`config.mk`:
```
export PLATFORM = asap7
export DESIGN_NAME = acondicionador_sensores
export DESIGN_NICKNAME = d
export VERILOG_FILES = /design/src/rtl/acondicionador_sensores_pkg.sv /design/src/rtl/acondicionador_sensores_antirebote.sv /design/src/rtl/acondicionador_sensores.sv
export SDC_FILE = /design/constraint.sdc
export NUM_CORES = 1
export LEC_CHECK = 0
export BUFFER_PORTS_ARGS = -buffer_cell BUFx2_ASAP7_75t_R
export CAP_MARGIN = 20
export CORE_AREA = 1 1 8.3 8.5
export CORNER = BC
export CTS_BUF_LIST = BUFx16f_ASAP7_75t_R
export CTS_CLUSTER_SIZE = 25
export DETAILED_ROUTE_END_ITERATION = 16
export DIE_AREA = 0 0 9.3 9.5
export GPL_ROUTABILITY_DRIVEN = 0
export MAX_ROUTING_LAYER = M5
export PLACE_DENSITY = 0.74
export SLEW_MARGIN = 20
export SYNTH_ARGS = -nofsm -noshare
export SYNTH_HDL_FRONTEND = slang
export SYNTH_SLANG_ARGS = --single-unit
```
`constraint.sdc`:
```
# times in ps, capacitances in fF
create_clock -name clk -period 510 [get_ports clk]
set_clock_uncertainty 15 [all_clocks]
set_input_delay 51 -clock clk [delete_from_list [all_inputs] [get_ports clk]]
set_output_delay 51 -clock clk [all_outputs]
set_load 2 [all_outputs]
```
`src/rtl/acondicionador_sensores_pkg.sv`:
```
// Shared sensor constants: conditioning defaults and the monitor's current threshold.
package acondicionador_sensores_pkg;

  // Width of the current sample and of the averaged output.
  localparam int unsigned SensN        = 5;
  // Consecutive stable cycles needed before a flag change is accepted.
  localparam int unsigned SensDebCyc   = 16;
  // log2 of the samples per averaging window.
  localparam int unsigned SensAvgLog2  = 2;

  // Over-current threshold used by the downstream safety monitor.
  localparam logic [SensN-1:0] CorrienteUmbral = 5'b01111;

endpackage

```
`src/rtl/acondicionador_sensores_antirebote.sv`:
```
// Two-flop synchroniser followed by a counting debouncer for one raw flag.
module antirebote
  import acondicionador_sensores_pkg::*;
#(
  parameter int unsigned DEB_CYC = SensDebCyc
) (
  input  logic clk,
  input  logic rst_n,
  input  logic i_raw,
  output logic o_out
);

  localparam int unsigned     CntW   = (DEB_CYC > 1) ? $clog2(DEB_CYC) : 1;
  localparam logic [CntW-1:0] CntMax = CntW'(DEB_CYC - 1);

  logic            r_sync1;
  logic            r_sync2;
  logic            r_out;
  logic [CntW-1:0] r_cnt;

  // Bring the asynchronous raw flag into the clock domain.
  always_ff @(posedge clk or negedge rst_n) begin
    if (!rst_n) begin
      r_sync1 <= 1'b0;
      r_sync2 <= 1'b0;
    end else begin
      r_sync1 <= i_raw;
      r_sync2 <= r_sync1;
    end
  end

  // Accept a new level only after it has differed from the output for DEB_CYC cycles;
  // any return to the current output level restarts the count.
  always_ff @(posedge clk or negedge rst_n) begin
    if (!rst_n) begin
      r_out <= 1'b0;
      r_cnt <= '0;
    end else if (r_sync2 == r_out) begin
      r_cnt <= '0;
    end else if (r_cnt == CntMax) begin
      r_out <= r_sync2;
      r_cnt <= '0;
    end else begin
      r_cnt <= r_cnt + CntW'(1);
    end
  end

  assign o_out = r_out;

endmodule

```
`src/rtl/acondicionador_sensores.sv`:
```
// Input conditioning for the safety monitor: debounced flags and block-averaged current.
module acondicionador_sensores
  import acondicionador_sensores_pkg::*;
#(
  parameter int unsigned N        = SensN,
  parameter int unsigned DEB_CYC  = SensDebCyc,
  parameter int unsigned AVG_LOG2 = SensAvgLog2
) (
  input  logic         clk,
  input  logic         rst_n,
  input  logic         interruptor_in,
  input  logic         temp_in,
  input  logic         humo_in,
  input  logic         adc_valid,
  input  logic [N-1:0] adc_dato,
  output logic         interruptor,
  output logic         temp,
  output logic         humo,
  output logic [N-1:0] corriente,
  output logic         corriente_valid
);

  // The accumulator carries AVG_LOG2 extra bits so a full window of maximum samples fits.
  localparam int unsigned      AccW     = N + AVG_LOG2;
  localparam int unsigned      ScntW    = (AVG_LOG2 > 0) ? AVG_LOG2 : 1;
  localparam logic [ScntW-1:0] ScntLast = ScntW'((1 << AVG_LOG2) - 1);

  logic [AccW-1:0]  r_acc;
  logic [ScntW-1:0] r_scnt;
  logic [N-1:0]     r_corriente;
  logic             r_valid;
  logic [AccW-1:0]  w_suma;

  antirebote #(
    .DEB_CYC (DEB_CYC)
  ) u_interruptor (
    .clk   (clk),
    .rst_n (rst_n),
    .i_raw (interruptor_in),
    .o_out (interruptor)
  );

  antirebote #(
    .DEB_CYC (DEB_CYC)
  ) u_temp (
    .clk   (clk),
    .rst_n (rst_n),
    .i_raw (temp_in),
    .o_out (temp)
  );

  antirebote #(
    .DEB_CYC (DEB_CYC)
  ) u_humo (
    .clk   (clk),
    .rst_n (rst_n),
    .i_raw (humo_in),
    .o_out (humo)
  );

  // Include the current sample so a window closes on the same edge as its last sample.
  assign w_suma = r_acc + AccW'(adc_dato);

  // Block averager: accumulate 2^AVG_LOG2 samples, then publish the truncated mean.
  always_ff @(posedge clk or negedge rst_n) begin
    if (!rst_n) begin
      r_acc       <= '0;
      r_scnt      <= '0;
      r_corriente <= '0;
      r_valid     <= 1'b0;
    end else if (adc_valid) begin
      if (r_scnt == ScntLast) begin
        r_corriente <= w_suma[AccW-1:AVG_LOG2];
        r_valid     <= 1'b1;
        r_acc       <= '0;
        r_scnt      <= '0;
      end else begin
        r_acc   <= w_suma;
        r_scnt  <= r_scnt + ScntW'(1);
        r_valid <= 1'b0;
      end
    end else begin
      r_valid <= 1'b0;
    end
  end

  assign corriente       = r_corriente;
  assign corriente_valid = r_valid;

endmodule

```
**Yosys cells after proc, flatten, opt, wreduce, memory -nomap -nowiden**

Index checks and enable logic that the tools add are counted.

- Register bits: 36
- Input bits: 11
- Output and inout bits: 9
- Logic and storage cells: 45

- $add $sub $neg: 5
- Equality and inequality tests: 7
- Muxes and demuxes: 10
- Bitwise gates (word level): 3
- Reduce and logical (&&, ||, !) cells: 4

Operator list:

| kind | number |
|---|---|
| 4-bit two-way mux | 6 |
| 4-bit by 1-bit adder with 4-bit output, second input constant | 3 |
| 4-bit equality test, second input constant | 3 |
| 2-bit AND reduction | 4 |
| 7-bit by 5-bit adder with 7-bit output | 1 |
| 7-bit two-way mux | 1 |
| 1-bit equality test | 3 |
| 1-bit inverter | 3 |
| 2-bit by 1-bit adder with 2-bit output, second input constant | 1 |
| 2-bit equality test, second input constant | 1 |
| 1-bit two-way mux | 2 |
| 2-bit two-way mux | 1 |

**Depth between registers and ports, before layout**

Gate-level depths: netlist of the first run.

- Word-level depth: 3
- Gate-level depth with buffers: 8
- Gate-level depth less buffers: 8

**Cells and area by module**

From an unflattened synthesis of the first run, not the netlist that was laid out.

- Cells, all modules: 186
- Area, all modules: 29.043 um^2

By module, submodules not included:

| module | times used | cells each | area an instance (um^2) | sequential area each (um^2) |
|---|---|---|---|---|
| acondicionador_sensores | 1 | 117 | 16.796 | 5.686 |
| antirebote | 3 | 23 | 4.082 | 2.654 |

**Worst setup path before layout of the first run**

No wires, ideal clock.

- Path type: register to register
- Start point: reg r_acc[0]
- End point: reg r_corriente[4] (netlist: corriente[4])
- Library setup time: 14.7 ps
- Data arrival time: 183.8 ps
- Data required time: 480.3 ps
- Setup slack: 296.5 ps
- Cell stages (with the launch flop): 9
- Buffers on the path: 0
- Clock period less this slack: 213.5 ps
- Cells stage by stage: DFFASRHQNx1 -> INVx1 -> AND2x2 -> FAx1 -> INVx1 -> AND2x2 -> AO33x2 -> NAND3x1 -> AO31x2

- Word-level cells in the longest chain between the ends: 1

Ends and longest elaborated chain:

| what | RTL line | source |
|---|---|---|
| from (decl) | acondicionador_sensores.sv:28 | `logic [AccW-1:0] r_acc;` |
| from (signal assigned) | acondicionador_sensores.sv:78 | `r_acc <= w_suma;` |
| 7-bit by 5-bit adder with 7-bit output | acondicionador_sensores.sv:62 | `assign w_suma = r_acc + AccW'(adc_dato);` |
| to (signal assigned) | acondicionador_sensores.sv:73 | `r_corriente <= w_suma[AccW-1:AVG_LOG2];` |
| to (decl) | acondicionador_sensores.sv:30 | `logic [N-1:0] r_corriente;` |

No other way between the ends.
A chain may end at the register's enable or synchronous reset.

**Final worst setup path of the first run**

Ends and elaborated chain as after synthesis.

==> flow_summary.yaml, run 1 <==
min_path:
  hold_start: "humo_in"
  hold_path_class: "input port to register"
synth:
  ys_top_cells_by_count: "36 x DFFASRHQNx1, 25 x INVx1, 13 x AND2x2, 13 x NAND2x1, 10 x AND3x1"
  ys_warn_count: 1
  synth_seq_area_share_pct: 48.93
  synth_comb_area_leader: "simple AND/OR/NAND/NOR gates"
  synth-xor-area-share_pct: 7.475
  yosys.area_share.simple_pct: 21.33
  synth_fa_ha_area_share_pct: 1.202
  synth_area_sq_um: 27.89
  syn_area_per_cell_sq_um: 0.1567
  synthCells: 178
  synthArstFlopShare_pct: 100.0
  yosysUniqueCellTypes: 42
  ys_ff_latch: 36
  synth_top_area_share_pct: 48.93
  synth_ff_type: "DFFASRHQNx1"
  post-synth-top-area-cell: "DFFASRHQNx1"
  ys_top_cells_by_area: "DFFASRHQNx1 49%, AND2x2 4.1%, NAND2x1 4.1%"
  yosys.cell_count.top_type: "DFFASRHQNx1"
  synth_compound_area_share_pct: 15.21
run:
  maxCapViolCount: 0
timing:
  max_freq_mhz: 4436
  finalCriticalPeriod_ps: 225.4
  rsz0062_at_grt: "no"
  tightest_slew_ps: 120.5
  relSlewSlack_pct: 62.34
  finalSetupViolCount: 0
  setup_ws_ps: 284.6
  tns_ps: 0
  finalCritPeriodShare_pct: 44.20
  report.final.slew_viol_count: 0
  hold_viol: 0
clocking:
  hold_buffers: 0
  cts_buffers: 5
  clockBufferDepth: 2
  cts_tree: "done"
  cts-resized-gates: 0
  cts_sinks: 36
  cts_setup_buffers: 0
  clk_pin_slew_worst_paths_ps: 8
  root_buffer: "BUFx16f"
  clock_latency_ps: 31
  h-tree-depth: 2
floorplan:
  initial_core_util_pct: 52.88
  die_x_microns: 9.300
  coreArea_sq_um: 52.75
  rows: 27
  fp.dieH_microns: 9.500
  io-pin-count: 20
  dieArea_sq_um: 88.35
worst_setup_path:
  endpoint: "corriente[4]"
  cp-startpoint: "r_acc[0]"
  end_kind: "register"
  r2r_cells: 8
  crit_cells: 8
  critPathSlowestCell: "DFFASRHQNx1"
  start_kind: "register"
  critPathBufInv: 2
  crit_arrival_ps: 227
  r2r-start: "r_acc[0]"
  critPathTopFamily: "simple AND/OR/NAND/NOR gates"
  crit_path_max_incr_delay_ps: 43
  cp_data_required_time_ps: 512
  regToRegSetupSlack_ps: 285
  critPathMaxFanout: 4
  criticalPathCategory: "register to register"
  crit_chain: "INVx1, AND2x2, FAx1, INVx1, AND2x2, AO33x2, NAND3x1, AO31x2"
  r2r-end: "corriente[4]"
final_layout:
  num_antenna_cells: 0
  fillers: 286
  seq_area_sq_um: 13.65
  drive_gt1_share_pct: 34.03
  multi_input_area_sq_um: 12.61
  nets: 250
  syn_to_final_growth_pct: 21.69
  utilization_pct: 64.34
drt:
  routed-via-count: 1734
  vias_per_cell: 5.938
  drt_iter0_markers: 42
  antenna_left: 0
  drt-total-wl_microns: 415
  first_pass_iters: 4
  drc_errors: 0
  wl_per_cell_microns: 1.421
grt:
  grt.overflow.total: 0
  grt_max_degree: 37
  grtUsageTotal_pct: 8.091
  grt_pass1_vias: 1634
  grt_pass1_wl_microns: 701
placement:
  dp_hpwl_microns: 314.6
  numPortBuffers: 19
  pre_cts_slack_ps: 276.1
power_and_ir_drop:
  p_leak_nw: 16.45
  max-vdd-ir-drop_uv: 3213
  power_density_nw_per_um2: 13310
run_status:
  status: "complete, no violations"
==> power by group <==
part | internal (mW) | leakage, nW | switching, mW | total (mW)
clock network | 0.0900 | 1.68 | 0.0422 | 0.132
registers | 0.121 | 4.02 | 0.0237 | 0.145
logic | 0.0879 | 10.7 | 0.0870 | 0.175
total | 0.299 | 16.4 | 0.153 | 0.452
==> placed cells by master, fill, tap and decap left out, types with 2 or more instances in the layout <==
| master | n |
|---|---|
| AND2x2 | 13 |
| AND3x1 | 10 |
| AND4x1 | 3 |
| AO21x1 | 5 |
| AO221x1 | 3 |
| AO22x1 | 3 |
| BUFx16f | 5 |
| BUFx2 | 19 |
| DFFASRHQNx1 | 36 |
| INVx1 | 26 |
| INVx2 | 3 |
| INVx3 | 2 |
| NAND2x1 | 13 |
| NOR2x1 | 5 |
| OA211x2 | 2 |
| OA21x2 | 5 |
| OAI21x1 | 4 |
| OR2x2 | 5 |
| OR3x1 | 6 |
| TIEHIx1 | 36 |
| XNOR2x2 | 6 |
| XOR2x2 | 7 |
==> area by class of cell <==
cell class / instances / share of cell area [%]
tie cells: 36 / 4.639
repair buffers: 19 / 4.081
inverters: 30 / 4.253
flip-flops and latches: 36 / 40.21
well taps: 54 / 4.639
clock buffers: 5 / 4.725
clock inverters: 2 / 0.3007
multi-input cells: 110 / 37.16
==> how the worst min path moves through the flow <==
| stage | end | cells past startpoint |
|---|---|---|
| floorplan | u_humo.r_sync2 | 1 |
| global placement | u_temp.r_sync2 | 1 |
| detailed placement | u_humo.r_sync2 | 1 |
| CTS | u_temp.r_sync1 | 1 |
| global route | u_temp.r_sync1 | 1 |
| finish | u_humo.r_sync1 | 1 |
==> logic make-up after synthesis <==
| kind of cell | after synthesis |
|---|---|
| and+or+nand+nor | 63 |
| DFF | 36 |
| AOI/OAI and AO/OA | 32 |
| buffers and inverters | 31 |
| xor gates and xnor gates | 13 |
| adders and majority gates | 2 |
| other | 1 |
==> per-layer routing <==
layer | share of wire (%) | vias to the layer above | GRT usage, % | wire [microns]
M7 | 0 | - | - | 0
M6 | 0 | 0 | - | 0
M5 | 3.1 | 0 | 2.158 | 13
M4 | 7.0 | 13 | 2.021 | 29
M3 | 49 | 86 | 12.03 | 204
M2 | 40 | 963 | 14.22 | 167
M1 | - | 672 | - | -
==> sequential cells by signal, indices dropped and copies added (netlist names), 2 cells and up <==
name	flops
r_scnt	2
u_temp.r_cnt	4
corriente	5
u_interruptor.r_cnt	4
u_humo.r_cnt	4
r_acc	7
==> stage by stage <==
step | instance area (sq um) | total power [mW] | instances | hold slack, ps
after global routing | 33.94 | 0.4676 | 292 | 2.327
after floorplan | 29.42 | 0.2939 | 213 | 15.83
after CTS | 33.94 | 0.4543 | 292 | 3.875
after global placement | 32.24 | 0.3198 | 285 | 16.14
after detailed placement | 32.24 | 0.3211 | 285 | 16.44
final | 33.94 | 0.4518 | 292 | 3.974
(Power assumes the default switching activity.)
==> run 2: changes to the inputs <==
==> constraint.sdc (replaced) <==
# times in ps, capacitances in fF
create_clock -name clk -period 210 [get_ports clk]
set_clock_uncertainty 15 [all_clocks]
set_input_delay 21 -clock clk [delete_from_list [all_inputs] [get_ports clk]]
set_output_delay 21 -clock clk [all_outputs]
set_load 2 [all_outputs]
==> flow_summary.yaml, run 2 (synthesis gave the netlist of run 1 again) <==
clocking:
  clock_latency_ps: 31
  root_buffer: "BUFx16f"
  cts_buffers: 5
  clockBufferDepth: 2
  h-tree-depth: 2
  clk_pin_slew_worst_paths_ps: 8
  cts_tree: "done"
  cts-resized-gates: 0
  cts_sinks: 36
min_path:
  hold_path_class: "input port to register"
  hold_start: "adc_valid"
final_layout:
  num_antenna_cells: 0
  drive_gt1_share_pct: 38.43
  fillers: 283
  multi_input_area_sq_um: 12.61
  nets: 266
  syn_to_final_growth_pct: 26.45
  utilization_pct: 66.86
  fin_cells: 309
  final_area_sq_um: 35.27
  seq_area_sq_um: 13.65
  final_cell_mix: "36 x DFFASRHQNx1, 36 x TIEHIx1, 29 x BUFx2"
  regMostFlops: "r_acc"
  largest_reg_flops: 7
placement:
  placed_area_sq_um: 32.59
  dp_hpwl_microns: 315.7
  dp_cells: 289
  numPortBuffers: 19
worst_setup_path:
  crit_arrival_ps: 214
  cp_data_required_time_ps: 211
  critPathBufInv: 2
  critPathMaxFanout: 4
  crit_chain: "INVx1, AND2x2, FAx1, INVx1, AND2x2, AO33x2, NAND2x1, AO221x1"
  start_kind: "register"
  critPathTopFamily: "compound AO/OA/AOI/OAI gates"
  crit_path_max_incr_delay_ps: 42
  r2r-start: "r_acc[0]"
  cp-startpoint: "r_acc[0]"
  end_kind: "register"
  critPathSlowestCell: "DFFASRHQNx1"
  criticalPathCategory: "register to register"
grt:
  grt.overflow.total: 0
  grt_pass1_vias: 1746
  use_m4_pct: 1.883
  grt_pass1_wl_microns: 762
  grt_use_m2_pct: 15.18
  grt.m3_usage_pct: 13.70
  grtUsageTotal_pct: 8.721
  grt_most_used_layer: "M2"
  grt_max_degree: 37
power_and_ir_drop:
  totalPowerFinal_mw: 1.141
  p_leak_nw: 17.39
  max-vdd-ir-drop_uv: 8552
  power_density_nw_per_um2: 32350
timing:
  max_freq_mhz: 4692
  finalCritPeriodShare_pct: 101.5
  tightest_slew_ps: 125.7
  finalSetupViolCount: 2
  tns_ps: -4.131
  relSlewSlack_pct: 60.72
  hold_viol: 0
  setup_ws_ps: -3.146
  rsz0062_at_grt: "yes"
  report.final.slew_viol_count: 0
  finalCriticalPeriod_ps: 213.1
drt:
  wl_per_cell_microns: 1.414
  antenna_left: 0
  drt-total-wl_microns: 437
  wl_m3_microns: 218
  vias_per_cell: 5.883
  first_pass_iters: 4
  drc_errors: 0
  routed-via-count: 1818
  drt_iter0_markers: 25
  wl_m4_microns: 28
  drt-m2-wl_microns: 178
run:
  maxCapViolCount: 0
floorplan:
  coreArea_sq_um: 52.75
  die_x_microns: 9.300
  fp.dieH_microns: 9.500
  rows: 27
  io-pin-count: 20
  dieArea_sq_um: 88.35
  initial_core_util_pct: 52.88
run_status:
  violations: "negative setup slack"
  status: "finished, violations left"
==> run 2: final timing paths <==
kind	end	slack [ps]	depth (start not counted)
min	r_scnt[0]	2	2
min in group asynchronous	r_scnt[0]	6	2
max	r_acc[6]	-3	8
max in group asynchronous	corriente[4]	144	2
max reg2reg	r_acc[6]	-3	8
min reg2reg	u_interruptor.r_sync2	16	1
==> run 2: cell type report <==
| cell class | count | area share, % |
|---|---|---|
| Timing Repair Buffer | 35 | 7.482 |
| Inverter | 30 | 4.093 |
| Tap cell | 54 | 4.465 |
| Tie cell | 36 | 4.465 |
| Sequential cell | 36 | 38.69 |
| Clock buffer | 5 | 4.547 |
| Clock inverter | 3 | 0.4961 |
| Multi-Input combinational cell | 110 | 35.76 |
==> run 2: timing repair <==
| item | in CTS | in global routing |
|---|---|---|
| setup buffers | 1 | 1 |
| endpoints found under the setup margin | 3 | 4 |
| hold buffers | 10 | 0 |
| endpoints found under the hold margin | 20 | 0 |
| pin swaps | 1 | 4 |
==> run 2: worst reg2reg max path, stage by stage, from the launching register on <==
cell and delay [ps]:
DFFASRHQNx1 42, INVx1 10, AND2x2 18, FAx1 19, INVx1 14, AND2x2 18
AO33x2 32, NAND2x1 10, AO221x1 21
==> run 2: per-layer routing <==
metal | up-vias | part of all wire [%]
M7 | - | 0
M3 | 75 | 50
M5 | 0 | 2.7
M4 | 18 | 6.4
M2 | 1020 | 41
M1 | 705 | -
M6 | 0 | 0
==> run 2: power breakdown <==
| part | internal (mW) | switching, mW | total (mW) | leakage, nW |
|---|---|---|---|---|
| Clock | 0.221 | 0.109 | 0.330 | 1.73 |
| Combinational | 0.238 | 0.222 | 0.460 | 11.6 |
| Sequential | 0.294 | 0.0571 | 0.351 | 4.02 |
==> run 2: per-stage QoR <==
| step | worst slack (ps) | hold slack (ps) |
|---|---|---|
| 2_1_floorplan | 0.09159 | -10.90 |
| 3_3_place_gp | -0.9766 | 7.060 |
| 3_5_place_dp | -4.518 | 7.120 |
| 4_1_cts | -1.204 | 1.707 |
| 5_1_grt | -8.502 | 1.236 |
| 6_report | -3.146 | 2.105 |
==> run 3: changes to the inputs <==
--- a/config.mk
+++ b/config.mk
@@ -7,16 +7,18 @@
 export LEC_CHECK = 0
 export BUFFER_PORTS_ARGS = -buffer_cell BUFx2_ASAP7_75t_R
 export CAP_MARGIN = 20
-export CORE_AREA = 1 1 8.3 8.5
+export CORE_AREA = 1 1 8.4 8.6
 export CORNER = BC
 export CTS_BUF_LIST = BUFx16f_ASAP7_75t_R
 export CTS_CLUSTER_SIZE = 25
 export DETAILED_ROUTE_END_ITERATION = 16
-export DIE_AREA = 0 0 9.3 9.5
+export DIE_AREA = 0 0 9.4 9.6
 export GPL_ROUTABILITY_DRIVEN = 0
 export MAX_ROUTING_LAYER = M5
-export PLACE_DENSITY = 0.74
+export PLACE_DENSITY = 0.75
 export SLEW_MARGIN = 20
 export SYNTH_ARGS = -nofsm -noshare
 export SYNTH_HDL_FRONTEND = slang
+export SYNTH_HIERARCHICAL = 1
+export SYNTH_MINIMUM_KEEP_SIZE = 0
 export SYNTH_SLANG_ARGS = --single-unit
==> flow_summary.yaml, run 3 <==
run_status:
  status: "complete, no violations"
grt:
  grt_max_degree: 37
  grt_pass1_vias: 1763
  grtUsageTotal_pct: 8.635
  grt_pass1_wl_microns: 765
  grt.overflow.total: 0
timing:
  finalSetupViolCount: 0
  max_freq_mhz: 4863
  relSlewSlack_pct: 63.95
  hold_viol: 0
  report.final.slew_viol_count: 0
  setup_ws_ps: 4.352
  timing.hold.ws_ps: 4.400
  tightest_slew_ps: 115.4
  finalCriticalPeriod_ps: 205.6
  finalCritPeriodShare_pct: 97.93
clocking:
  clockBufferDepth: 2
  clk_pin_slew_worst_paths_ps: 8
  cts_buffers: 5
  cts-resized-gates: 0
  clock_latency_ps: 31
  h-tree-depth: 2
  cts_tree: "done"
  cts_sinks: 36
  root_buffer: "BUFx16f"
final_layout:
  multi_input_area_sq_um: 13.05
  seq_area_sq_um: 13.65
  utilization_pct: 67.67
  nets: 272
  regMostFlops: "r_acc"
  largest_reg_flops: 7
  fillers: 300
  num_antenna_cells: 0
  drive_gt1_share_pct: 39.08
  final_cell_mix: "36 x DFFASRHQNx1, 36 x TIEHIx1, 30 x BUFx2"
  syn_to_final_growth_pct: 24.75
drt:
  drc_errors: 0
  vias_per_cell: 5.971
  antenna_left: 0
  routed-via-count: 1881
  drt-m2-wl_microns: 166
  wl_m4_microns: 36
  drt-total-wl_microns: 448
  drt_iter0_markers: 43
  wl_per_cell_microns: 1.422
  wl_m3_microns: 231
  first_pass_iters: 2
  topRoutingLayerUsed: "M5"
worst_setup_path:
  r2r-end: "corriente[0]"
  crit_arrival_ps: 208
  cp_data_required_time_ps: 212
  r2r_cells: 7
  regToRegSetupSlack_ps: 4
  end_kind: "register"
  start_kind: "register"
  r2r-start: "r_acc[0]"
  endpoint: "corriente[0]"
  cp-startpoint: "r_acc[0]"
  criticalPathCategory: "register to register"
  critPathMaxFanout: 3
synth:
  synth_seq_area_share_pct: 46.99
  ys_top_cells_by_area: "DFFASRHQNx1 47%, AND2x2 4.5%, AND3x1 3.9%"
  ys_warn_count: 35
  yosysUniqueCellTypes: 42
  syn_area_per_cell_sq_um: 0.1561
  ys_ff_latch: 36
  synthCells: 186
  synth_top_area_share_pct: 46.99
  ys_top_cells_by_count: "36 x DFFASRHQNx1, 25 x INVx1, 15 x AND2x2"
  synthArstFlopShare_pct: 100.0
  post-synth-top-area-cell: "DFFASRHQNx1"
  yosys.cell_count.top_type: "DFFASRHQNx1"
  synth_area_sq_um: 29.04
  synth_ff_type: "DFFASRHQNx1"
floorplan:
  coreArea_sq_um: 53.54
  initial_core_util_pct: 54.25
  rows: 27
  io-pin-count: 20
  die_x_microns: 9.400
  dieArea_sq_um: 90.24
  fp.dieH_microns: 9.600
power_and_ir_drop:
  totalPowerFinal_mw: 1.146
  max-vdd-ir-drop_uv: 8171
  power_density_nw_per_um2: 31630
  p_leak_nw: 17.65
placement:
  dp_hpwl_microns: 339.2
  numPortBuffers: 19
  pre_cts_slack_ps: 6.599
run:
  maxCapViolCount: 0
min_path:
  hold_path_class: "input port to asynchronous set/reset pin"
[run 3: where the power goes]
| group | switching [mW] | internal, mW | total, mW |
|---|---|---|---|
| combinational | 0.229 | 0.252 | 0.482 |
| clock | 0.110 | 0.222 | 0.332 |
| sequential | 0.0471 | 0.285 | 0.332 |
[run 3: through the flow]
step / setup TNS (ps) / cell area, sq um / cells
6_report: 0 / 36.23 / 315
2_1_floorplan: 0 / 30.44 / 218
4_1_cts: 0 / 36.14 / 314
3_5_place_dp: 0 / 33.55 / 295
3_3_place_gp: 0 / 33.55 / 295
5_1_grt: -0.4764 / 36.23 / 315
[run 3: worst min-delay path by stage]
stage | endpoint | depth (start not counted) | slack, ps | startpoint
5_1_grt | r_acc[0] | 3 | 6 | adc_dato[0]
4_1_cts | r_acc[0] | 3 | 5 | adc_dato[0]
6_report | u_interruptor/r_sync2 | 2 | 4 | rst_n
3_3_place_gp | u_humo/r_sync1 | 1 | 7 | humo_in
2_1_floorplan | corriente[0] | 0 | -11 | rst_n
3_5_place_dp | u_interruptor/r_sync1 | 1 | 7 | interruptor_in
[run 3: logic make-up after synthesis]
family	synth area share, %
buf+inv	7.480
simple gates	16.21
other cells	0.6024
compound gates	21.34
flops	46.99
fa+ha+maj	0.7028
xor+xnor	6.677
[run 3: area by class of cell]
cell class,instances,area share (%)
tie cells,36,4.346
inverters,31,4.467
flip-flops and latches,36,37.67
repair buffers,39,8.209
clock inverters,3,0.5231
well taps,54,4.346
multi-input cells,111,36.02
clock buffers,5,4.427
[run 3: routing by layer]
layer  track usage, %  up-vias
M1                  -      738
M2              13.93     1044
M5              2.288        0
M6                  -        0
M7                  -        -
M4              2.464       17
M3              13.66       82
[run 3: critical path: stages, from the launching register on]
cell and delay [ps]:
DFFASRHQNx1 45, INVx1 10, AND2x2 17, FAx1 26
XNOR2x2 33, XNOR2x2 20, AND2x2 14, AO21x1 11
[run 3: repair_timing]
action	in CTS	in global routing
endpoints found under the setup margin	0	2
hold buffers	11	0
setup buffers	0	1
endpoints found under the hold margin	33	0
